**src/rtl/proc_pkg.sv**
```systemverilog
// Shared processor parameters and register-address helpers.
// Address bit 5 selects the vector file; bits [4:0] index within a file.
package proc_pkg;

    localparam int DATA_W   = 128;
    localparam int SCALAR_W = 32;
    localparam int ADDR_W   = 6;
    localparam int NUM_REGS = 25;

    // r0 of each file and indices past the end of a file are hardwired to zero and never tracked.
    function automatic logic reg_tracked(input logic [ADDR_W-1:0] addr, input int nregs);
        return (addr[4:0] != 5'd0) && (int'(addr[4:0]) < nregs);
    endfunction

    // Flattened busy-bit index: scalar file first, vector file after it; untracked maps to slot 0.
    function automatic int reg_index(input logic [ADDR_W-1:0] addr, input int nregs);
        int idx;
        idx = int'(addr[4:0]);
        if (addr[ADDR_W-1])
            idx = idx + nregs;
        if (!reg_tracked(addr, nregs))
            idx = 0;
        return idx;
    endfunction

endpackage

```
**src/rtl/reg_scoreboard.sv**
```systemverilog
// Busy bits for both register files: one set port, a two-entry clear port,
// a two-address source query port and a destination query port.
module reg_scoreboard #(
    parameter int ADDR_W   = proc_pkg::ADDR_W,
    parameter int NUM_REGS = proc_pkg::NUM_REGS
) (
    input  logic                   clk,
    input  logic                   rst,
    input  logic                   set_en,
    input  logic [ADDR_W-1:0]      set_addr,
    input  logic [1:0]             clr_en,
    input  logic [1:0][ADDR_W-1:0] clr_addr,
    input  logic [1:0][ADDR_W-1:0] src_addr,
    output logic [1:0]             src_busy,
    input  logic [ADDR_W-1:0]      dst_addr,
    output logic                   dst_busy
);
    import proc_pkg::*;

    localparam int SB_BITS = 2 * NUM_REGS;
    localparam int IDX_W   = $clog2(SB_BITS);

    logic [SB_BITS-1:0] busy;
    logic [SB_BITS-1:0] busy_nxt;

    function automatic logic [IDX_W-1:0] slot(input logic [ADDR_W-1:0] addr);
        return IDX_W'(reg_index(addr, NUM_REGS));
    endfunction

    // Clears are applied first so a same-cycle set on the same bit wins.
    always_comb begin
        busy_nxt = busy;
        for (int c = 0; c < 2; c++) begin
            if (clr_en[c] && reg_tracked(clr_addr[c], NUM_REGS))
                busy_nxt[slot(clr_addr[c])] = 1'b0;
        end
        if (set_en && reg_tracked(set_addr, NUM_REGS))
            busy_nxt[slot(set_addr)] = 1'b1;
    end

    always_ff @(posedge clk) begin
        if (rst)
            busy <= '0;
        else
            busy <= busy_nxt;
    end

    always_comb begin
        for (int q = 0; q < 2; q++)
            src_busy[q] = reg_tracked(src_addr[q], NUM_REGS) && busy[slot(src_addr[q])];
        dst_busy = reg_tracked(dst_addr, NUM_REGS) && busy[slot(dst_addr)];
    end

endmodule

```
**src/rtl/operand_fetch.sv**
```systemverilog
// Operand fetch stage: reads sources, bypasses same-cycle writeback, stalls on
// RAW/WAW hazards and holds one operand bundle for the execute stage.
module operand_fetch #(
    parameter int DATA_W   = proc_pkg::DATA_W,
    parameter int SCALAR_W = proc_pkg::SCALAR_W,
    parameter int ADDR_W   = proc_pkg::ADDR_W,
    parameter int NUM_REGS = proc_pkg::NUM_REGS
) (
    input  logic              clk,
    input  logic              rst,
    input  logic              in_valid,
    output logic              in_ready,
    input  logic [ADDR_W-1:0] in_rs1,
    input  logic [ADDR_W-1:0] in_rs2,
    input  logic [ADDR_W-1:0] in_rd,
    input  logic              in_we,
    input  logic [15:0]       in_ctrl,
    output logic [ADDR_W-1:0] rf_a1,
    output logic [ADDR_W-1:0] rf_a2,
    input  logic [DATA_W-1:0] rf_rd1,
    input  logic [DATA_W-1:0] rf_rd2,
    input  logic              wb_we,
    input  logic [ADDR_W-1:0] wb_addr,
    input  logic [DATA_W-1:0] wb_data,
    input  logic              flush,
    output logic              out_valid,
    input  logic              out_ready,
    output logic [DATA_W-1:0] out_op1,
    output logic [DATA_W-1:0] out_op2,
    output logic [ADDR_W-1:0] out_rd,
    output logic              out_we,
    output logic [15:0]       out_ctrl
);
    import proc_pkg::*;

    logic [1:0]        src_busy;
    logic              dst_busy;
    logic              src_hazard;
    logic              waw_hazard;
    logic              accept;
    logic [DATA_W-1:0] op1_sel;
    logic [DATA_W-1:0] op2_sel;

    // Untracked registers read as zero; scalar sources keep only their low SCALAR_W bits.
    function automatic logic [DATA_W-1:0] pick_operand(
        input logic [ADDR_W-1:0] addr,
        input logic [DATA_W-1:0] rf_data,
        input logic              bypass_we,
        input logic [ADDR_W-1:0] bypass_addr,
        input logic [DATA_W-1:0] bypass_data
    );
        logic [DATA_W-1:0] v;
        if (!reg_tracked(addr, NUM_REGS))
            v = '0;
        else if (bypass_we && bypass_addr == addr)
            v = bypass_data;
        else
            v = rf_data;
        if (!addr[ADDR_W-1])
            v = DATA_W'(v[SCALAR_W-1:0]);
        return v;
    endfunction

    assign rf_a1 = in_rs1;
    assign rf_a2 = in_rs2;

    reg_scoreboard #(
        .ADDR_W   (ADDR_W),
        .NUM_REGS (NUM_REGS)
    ) u_scoreboard (
        .clk      (clk),
        .rst      (rst),
        .set_en   (accept & in_we),
        .set_addr (in_rd),
        .clr_en   ({flush & out_valid & out_we, wb_we}),
        .clr_addr ({out_rd, wb_addr}),
        .src_addr ({in_rs2, in_rs1}),
        .src_busy (src_busy),
        .dst_addr (in_rd),
        .dst_busy (dst_busy)
    );

    // A writeback landing this cycle resolves the hazard on its own address.
    always_comb begin
        src_hazard = (src_busy[0] && !(wb_we && wb_addr == in_rs1)) ||
                     (src_busy[1] && !(wb_we && wb_addr == in_rs2));
        waw_hazard = in_we && dst_busy && !(wb_we && wb_addr == in_rd);
        in_ready   = !rst && !src_hazard && !waw_hazard && (!out_valid || out_ready) && !flush;
        accept     = in_valid && in_ready;
        op1_sel    = pick_operand(in_rs1, rf_rd1, wb_we, wb_addr, wb_data);
        op2_sel    = pick_operand(in_rs2, rf_rd2, wb_we, wb_addr, wb_data);
    end

    always_ff @(posedge clk) begin
        if (rst) begin
            out_valid <= 1'b0;
            out_op1   <= '0;
            out_op2   <= '0;
            out_rd    <= '0;
            out_we    <= 1'b0;
            out_ctrl  <= '0;
        end else if (accept) begin
            out_valid <= 1'b1;
            out_op1   <= op1_sel;
            out_op2   <= op2_sel;
            out_rd    <= in_rd;
            out_we    <= in_we;
            out_ctrl  <= in_ctrl;
        end else if (flush || out_ready) begin
            out_valid <= 1'b0;
        end
    end

endmodule

```
**config.mk**
```make
export PLATFORM = ihp-sg13g2
export DESIGN_NAME = operand_fetch
export DESIGN_NICKNAME = d
export VERILOG_FILES = /design/src/rtl/proc_pkg.sv /design/src/rtl/reg_scoreboard.sv /design/src/rtl/operand_fetch.sv
export SDC_FILE = /design/constraint.sdc
export NUM_CORES = 1
export LEC_CHECK = 0
export BUFFER_PORTS_ARGS = -buffer_cell sg13g2_buf_2
export CORE_MARGIN = 22
export CORE_UTILIZATION = 54
export DETAILED_ROUTE_END_ITERATION = 8
export GPL_TIMING_DRIVEN = 0
export HOLD_SLACK_MARGIN = 0.03
export PLACE_DENSITY = 0.92
export SLEW_MARGIN = 20
export SYNTH_ARGS = -nofsm -noshare
export SYNTH_HDL_FRONTEND = slang
export SYNTH_SLANG_ARGS = --single-unit
```
**constraint.sdc**
```tcl
create_clock -name clk -period 2.8 [get_ports clk]
set_input_delay 0.28 -clock clk [delete_from_list [all_inputs] [get_ports clk]]
set_output_delay 0.28 -clock clk [all_outputs]
set_load 0.005 [all_outputs]
```
==> run metrics, run 1 <==
core area 74460 sq um; Mapped Area a little over 40000 sq um; initial antenna violation count 0; Worst Setup Slack, final 61.91 ps; Inserted Diodes 0; CP endpoint kind flop; H-tree Lvls 3; first-pass GRT wire length 197.3 mm; final wirelength 142.2 mm; GRT Overall Usage about 18%; total power around 12 mW; area grow syn2layout 30.89%; Mapped Cells 2620; largest net degree at the start of global routing 11; commonest non-fill, non-tap cells in the layout buf_2 (766), nand2_1 (575), buf_1 (336); commonest non-fill, non-tap cell in the layout buf_2; CTS tree built; Clock Sinks about 330; # rows 72; critical path's top delay family buffers and inverters; #FFs+latches synth roughly 330; setup violators final 0; num ports roughly 720; Static Leak 1738 nW; share of cells above drive strength 1 23.33%; Post-Layout Cell Count a little under 4k; Max-Cap Viols 0; Worst setup SP type primary input; period utilization a little over nine tenths; drt pass-1 iters 5; Crit path depth 20; reg-to-reg slack, setup 330 ps; via count 24.65k; Period minus WS final 2738 ps; latest clock arrival within the worst-skew pair around 350 ps; CTS Root Cell buf_8; Metal4 WL roughly 17 mm; drt initial violations around 2.7k; Setup crit start in_rs1[1]; Area after DPL 50610 sq um; worst r2r dst out_op2[111]; maximum vdd drop 13540 uV; max-fanout violation count 0; type of the worst setup path primary input to flop; R2R cell count 14; Clock Pin Slew Worst Setup and Hold Paths 30 ps; outcome complete, no violations; Final GP Congestion ~0.66; wire length on Metal3 between 60 and 70 mm; FMAX 365.2 MHz; Layout Nets 4313; Unique masters post-synth 39; crit path max fanout 8; CP bufs+invs 10; reg-to-reg startpoint out_valid; Critical Path End out_op2[111]; # Taps 0; Die ar. 101200 sq um; worst hold slack 121.7 ps; Final Hold Viols 0; Die Wd 318.1 um; DRT Metal2 WL 63.11 mm; Seq/Total Area, Yosys 39.61%; post-route ant nets 0; Worst EP required between 3000 and 4000 ps; Worst EP arrival 2960 ps; dpl hpwl 116.4 mm; routed vias/inst 6.342; clk buf depth 3; Util after Layout 71.32%; Mean Syn Cell Area 15.49 sq um; routed wire length per instance 36.59 um; Die Span Y ~320 um; Min-Delay Path Class primary input to flop; pre-CTS WS -683.3 ps; total congestion overflow 0; slowest cell on the critical path buf_1; Worst Skew 20.08 ps; Slew Limit Fails 0; Port Buffers 700; CP peak stage delay about 250 ps; PwrDens 234.4 nW/um^2; # hold bufs at CTS 0; Synth warnings 1; number of global-route vias before repair around 24k; CTS Buf Count 50; dpl cells 3828; worst-path cell chain buf_8 -> buf_16 -> buf_1 -> nand3_1 -> buf_4 -> a221oi_1 -> buf_2 -> and3_1 -> a22oi_1 -> o21ai_1 -> a221oi_1 -> nor4_2 -> nor4_2 -> buf_8 -> buf_4 -> nand2_2 -> buf_8 -> buf_4 -> buf_1 -> mux2_1; # DRC 0; Setup TNS Final 0 ps; Max-slew headroom 62.08%; predominant post-synthesis flop cell dfrbpq_1; Initial Utilization 54.49%; Tightest Pin Transition 950.8 ps; post-route cell area between 50000 and 60000 sq um
==> cells in the mapped netlist, types with 38 or more instances <==
cell,instances,area (sq um)
a221oi_1,66,958.0
nand2_1,575,4173
dfrbpq_1,328,16070
nor2_1,52,377.4
buf_1,186,1350
nor2b_1,294,2667
nand2b_1,62,562.5
buf_2,38,344.7
mux2_1,299,5425
a21oi_1,288,2613
a21o_1,56,711.2
o21ai_1,41,372.0
==> metal layers <==
layer	track usage [%]	up-vias	part of all wire [%]
Metal5	0.1508	-	0.65
Metal4	3.435	83	12
Metal3	27.37	1815	43
Metal2	41.19	11465	44
Metal1	-	11290	-
==> cell type report <==
class,count,area (sq um)
tie,328,2380
sequential,328,16070
buffer,279,3444
inverter,37,201.4
timing repair buffer,883,7766
clock buffer,57,2390
multi-input combinational,1975,20850
fill,3351,21360
==> kinds of logic after synthesis <==
kind of cell           share of synthesized area [%]
buffers and inverters                          8.985
multiplexers                                   14.22
AO/OA/AOI/OAI                                  12.39
XOR/XNOR                                       1.216
AND/OR/NAND/NOR                                23.57
other                                        0.01789
flip-flops                                     39.61
==> power by group <==
part	total [mW]	internal, mW	switching (mW)
registers	6.58	6.53	0.0511
clock network	4.21	2.71	1.49
logic	1.66	0.822	0.838
==> worst reg2reg max path, stage by stage, from the launching register on <==
cell and delay [ps]:
dfrbpq_1 230, nor2b_1 240, nor2b_1 150, o21ai_1 140, nand3_1 130, and2_1 100
a221oi_1 270, nor4_2 100, buf_8 90, buf_4 100, nand2_2 70, buf_8 120
buf_4 120, buf_1 250, mux2_1 230
==> what timing repair did <==
item / 4_1_cts / 5_1_grt
setup buffers: 1 / 0
endpoints found under the setup margin: 225 / 224
gates cloned: 0 / 0
resized for setup: 19 / 19
pin swaps: 1 / 4
==> state kept, by name, indices dropped and copies added, names as in the netlist <==
name	flops
out_op1	128
out_op2	128
u_scoreboard.busy	48
out_ctrl	16
out_rd	6
out_valid	1
out_we	1
==> worst min path at each step <==
stage / startpoint / to / slack (ps) / cells past startpoint
2_1_floorplan: u_scoreboard.busy[48] / u_scoreboard.busy[48] / 280 / 2
3_3_place_gp: u_scoreboard.busy[48] / u_scoreboard.busy[48] / 330 / 2
3_5_place_dp: u_scoreboard.busy[48] / u_scoreboard.busy[48] / 330 / 2
4_1_cts: in_ctrl[8] / out_ctrl[8] / 80 / 2
5_1_grt: in_ctrl[8] / out_ctrl[8] / 60 / 2
6_report: in_ctrl[13] / out_ctrl[13] / 120 / 2
No activity file was read; power rests on OpenSTA's default activity.
==> run 2: changes to the inputs <==
CORE_UTILIZATION = 30   (was 54)
PLACE_DENSITY = 0.59   (was 0.92)
==> run metrics, run 2 (synthesis gave the netlist of run 1 again) <==
outcome complete, no violations; fillers about 8.6k; Final Hold Viols 0; Static Leak about 5400 nW; # Taps 0; Initial Utilization 30.13%; num ports about 720; largest net degree at the start of global routing 11; via count 23.13k; Die ar. about 170000 sq um; crit path max fanout 8; Slew Limit Fails 0; clock group share of total power between 30 and 40%; commonest non-fill, non-tap cells in the layout buf_2 (749), nand2_1 (574), buf_1 (353); maximum vdd drop 8418 uV; # DRC 0; worst hold slack 174.1 ps; share of cells above drive strength 1 23.32%; reg-to-reg startpoint out_rd[0]; CTS Buf Count 50; final wirelength about 150 mm; DR top layer Metal5; clk buf depth 3; DRT Metal2 WL 72.29 mm; Layout Nets 4333; Max-Cap Viols 0; total congestion overflow 0; Setup TNS Final 0 ps; Metal4 WL 6.332 mm; Die Span Y 411.8 um; biggest regs out_op1 x128, out_op2 x128, u_scoreboard.busy x48; area grow syn2layout 32.39%; Hold Crit Start in_ctrl[10]; FMAX 359.5 MHz; core area 134600 sq um; Worst Skew 16.85 ps; latest clock arrival within the worst-skew pair roughly 300 ps; routed wire length per instance 39.21 um; Min-Delay Path Class primary input to flop; Period minus WS final roughly 2800 ps; CTS tree built; Util after Layout 39.89%; Final GP Congestion 0.6521; NetSw 2.544 mW; Tightest Pin Transition approximately 800 ps; # hold bufs at CTS 0; CTS Root Cell buf_16; initial antenna violation count 1; post-route ant nets 0; post-route cell area 53710 sq um; dpl hpwl 129.4 mm; switch share about a fifth; Die Wd 411.8 um; routed vias/inst 5.921; GRT Overall Usage between 10% and 20%; Max-slew headroom 68.24%; Port Buffers 700; setup violators final 0; PwrDens between 200 and 250 nW/um^2; type of the worst setup path primary input to flop; Worst EP required 2970 ps; total power 12.90 mW; Clock Pin Slew Worst Setup and Hold Paths about 30 ps; max-fanout violation count 0; drt initial violations roughly 1.6k; # rows a little under 100; Flop pwr share 51.0%; wire length on Metal3 74.32 mm; first-pass GRT wire length 207.8 mm; H-tree Lvls 3; commonest non-fill, non-tap cell in the layout buf_2; combinational share of power 13.4%; number of global-route vias before repair about 23k; period utilization around 100%; Clock Sinks 328; Worst setup SP type primary input; drt pass-1 iters 5; Pint about 10 mW; Worst EP arrival between 2000 and 3000 ps; CP endpoint kind flop; Area after DPL just over 50000 sq um; Setup crit start in_rs2[3]; Inserted Diodes 0
run 2: cell types whose count changed in the layout (fill, tap and decap cells not counted):
| cell | previous run | this run |
|---|---|---|
| buf_1 | 336 | 353 |
| buf_16 | 75 | 85 |
| buf_2 | 766 | 749 |
| buf_4 | 20 | 26 |
| buf_8 | 22 | 26 |
| nand2_1 | 575 | 574 |
| nand2_2 | 6 | 7 |
run 2: repair_timing:
action	in CTS	in global routing
setup endpoints to repair	283	226
pin swaps	4	9
setup buffers	4	20
gates resized for setup	43	33
run 2: metrics by stage:
| step | std cells | worst slack (ps) |
|---|---|---|
| floorplan | 2947 | 560.5 |
| finish | 3907 | 18.38 |
| global placement | 3647 | -45.22 |
| global route | 3907 | -3.660 |
| CTS | 3889 | 3.040 |
| detailed placement | 3828 | -939.8 |
run 2: area by class of cell:
cell class	instances	area, sq um	area share [%]
Sequential cell	328	16070	29.92
Inverter	37	201.4	0.3750
Timing Repair Buffer	904	8132	15.14
Clock buffer	57	2586	4.814
Buffer	278	3485	6.489
Multi-Input combinational cell	1975	20860	38.83
Tie cell	328	2380	4.432
run 2: path summary, 6_finish.rpt:
| path | slack (ps) | endpoint | cells after the start |
|---|---|---|---|
| setup reg to reg | 350 | u_scoreboard.busy[3] | 12 |
| hold / removal | 170 | out_ctrl[10] | 2 |
| setup / recovery | 20 | out_op1[15] | 21 |
| hold reg to reg | 360 | u_scoreboard.busy[48] | 2 |
run 2: critical path: stages:
cell	delay [ps]
buf_4	90
buf_8	80
buf_4	110
nand2_1	80
buf_2	110
buf_8	90
and2_1	80
buf_8	90
buf_1	80
mux4_1	230
nand3_1	90
and2_1	90
a221oi_1	380
nor4_2	130
buf_8	100
buf_8	80
nand2_2	80
buf_16	110
buf_4	100
buf_1	250
mux2_1	230
run 2: metal layers:
layer | global-route usage (%) | up-vias
Metal1 | - | 11327
Metal2 | 25.81 | 10969
Metal3 | 19.76 | 824
Metal4 | 0.1875 | 14
Metal5 | 0.05971 | -
run 2: power groups by stage:
stage               Combinational (mW)  Clock, mW  Sequential (mW)
floorplan                        0.950          0             6.62
global placement                  1.58          0             6.63
detailed placement                1.66          0             6.63
CTS                               1.68       4.61             6.58
global route                      1.85       4.79             6.58
finish                            1.73       4.59             6.58
==> run 3: changes to the inputs <==
CORE_UTILIZATION = 36   (was 30)
PLACE_DENSITY = 0.67   (was 0.59)
==> run metrics, run 3 (synthesis gave the netlist of run 1 again) <==
share of cells above drive strength 1 23.20%; reg-to-reg slack, setup ~470 ps; Port Buffers 700; Final GP Congestion 0.6493; Max-Cap Viols 0; # rows between 80 and 90; CTS Root Cell buf_16; total congestion overflow 0; Worst EP required 2970 ps; pre-CTS WS -852.2 ps; crit path max fanout 8; first-pass GRT wire length between 200 and 250 mm; maximum vdd drop 4640 uV; final wirelength 148.1 mm; Setup TNS Final 0 ps; # hold bufs at CTS 0; most frequent CP cell buf_4; slowest cell on the critical path a221oi_1; biggest regs out_op1 x128, out_op2 x128, u_scoreboard.busy x48; Slew Limit Fails 0; worst-path cell chain buf_2 -> buf_4 -> buf_4 -> nand2_1 -> buf_2 -> buf_2 -> and2_1 -> buf_4 -> mux4_1 -> nand3_1 -> and3_1 -> a221oi_1 -> nor4_2 -> buf_4 -> nand2_2 -> buf_16 -> buf_4 -> buf_1 -> mux2_1; commonest non-fill, non-tap cells in the layout buf_2 (751), nand2_1 (575), buf_1 (345); Die ar. 144200 sq um; CP peak stage delay 350 ps; Die Wd about 380 um; CTS Buf Count 50; clk buf depth 3; drt initial violations 1663; Static Leak 3922 nW; GRT Overall Usage between 10% and 20%; Tightest Pin Transition 774.9 ps; CP endpoint kind flop; Clock Sinks 328; H-tree Lvls 3; PwrDens between 200 and 250 nW/um^2; routed vias/inst between 5 and 6; global route hottest layer Metal2; FMAX around 360 MHz; critical path's top delay family buffers and inverters; Initial Utilization 36.35%; period utilization 98.49%; latest clock arrival within the worst-skew pair 290 ps; setup violators final 0; Period minus WS final 2758 ps; # Taps 0; core area 111600 sq um; Min-Delay Path Class primary input to flop; dpl hpwl roughly 130 mm; type of the worst setup path primary input to flop; Die Span Y 379.7 um; outcome complete, no violations; largest net degree at the start of global routing 9; Clock Pin Slew Worst Setup and Hold Paths 20 ps; CP bufs+invs 10; Layout Nets 4318; Max-slew headroom ~69%; # DRC 0; commonest non-fill, non-tap cell in the layout buf_2; max-fanout violation count 0; Metal4 usage 0.7995%; Final Hold Viols 0; CTS tree built; multi-input logic area 20850 sq um; area grow syn2layout 31.67%; fillers 6816; initial antenna violation count 2; drt pass-1 iters 4; number of global-route vias before repair roughly 24k; total power 12.80 mW; Worst setup SP type primary input; Worst Skew 13.85 ps; GRT Metal2 Usage between 20% and 30%; post-route ant nets 0; Worst Setup Slack, final 42.24 ps; Worst EP arrival ~3000 ps; register area 16070 sq um; Inserted Diodes 0; post-route cell area 53420 sq um; Area after DPL 50620 sq um; num ports 724; via count 23.34k; Global Route Metal3 Usage between 20% and 30%; routed wire length per instance 38.06 um
[run 3: repair_timing]
action / 4_1_cts / 5_1_grt
pin swaps: 2 / 7
hold endpoints to repair: 0 / 0
gates resized for setup: 34 / 15
setup buffers: 0 / 7
setup endpoints to repair: 273 / 235
[run 3: stage by stage]
stage                     instances  util (%)  hold WS, ps
after detailed placement       3829     45.35        365.7
after CTS                      3886     47.75        112.5
after global placement         3647     44.17        361.6
final                          3892     47.86        187.2
after global routing           3892     47.86        112.0
after floorplan                2947         -        284.2
[run 3: area by class of cell]
type	instances	share of cell area, %
inverter	37	0.3770
buffer	278	6.470
tie	328	4.456
multi-input combinational	1975	39.04
timing repair buffer	889	14.74
sequential	328	30.08
clock buffer	57	4.840
[run 3: worst paths after layout]
| check | cells after the start | endpoint | from |
|---|---|---|---|
| setup / recovery | 19 | out_op1[8] | in_rs2[3] |
| hold / removal | 2 | out_ctrl[7] | in_ctrl[7] |
| setup reg to reg | 14 | out_op1[32] | out_valid |
| hold reg to reg | 2 | u_scoreboard.busy[48] | u_scoreboard.busy[48] |
[run 3: metal layers]
layer,wire [um],share of wire [%]
Metal2,67760,46
Metal3,71220,48
Metal4,8970,6.1
Metal5,195,0.13
[run 3: where the power goes]
part / total [mW] / switching (mW) / internal (mW)
sequential: 6.58 / 0.0468 / 6.53
clock: 4.53 / 1.57 / 2.96
combinational: 1.68 / 0.852 / 0.832
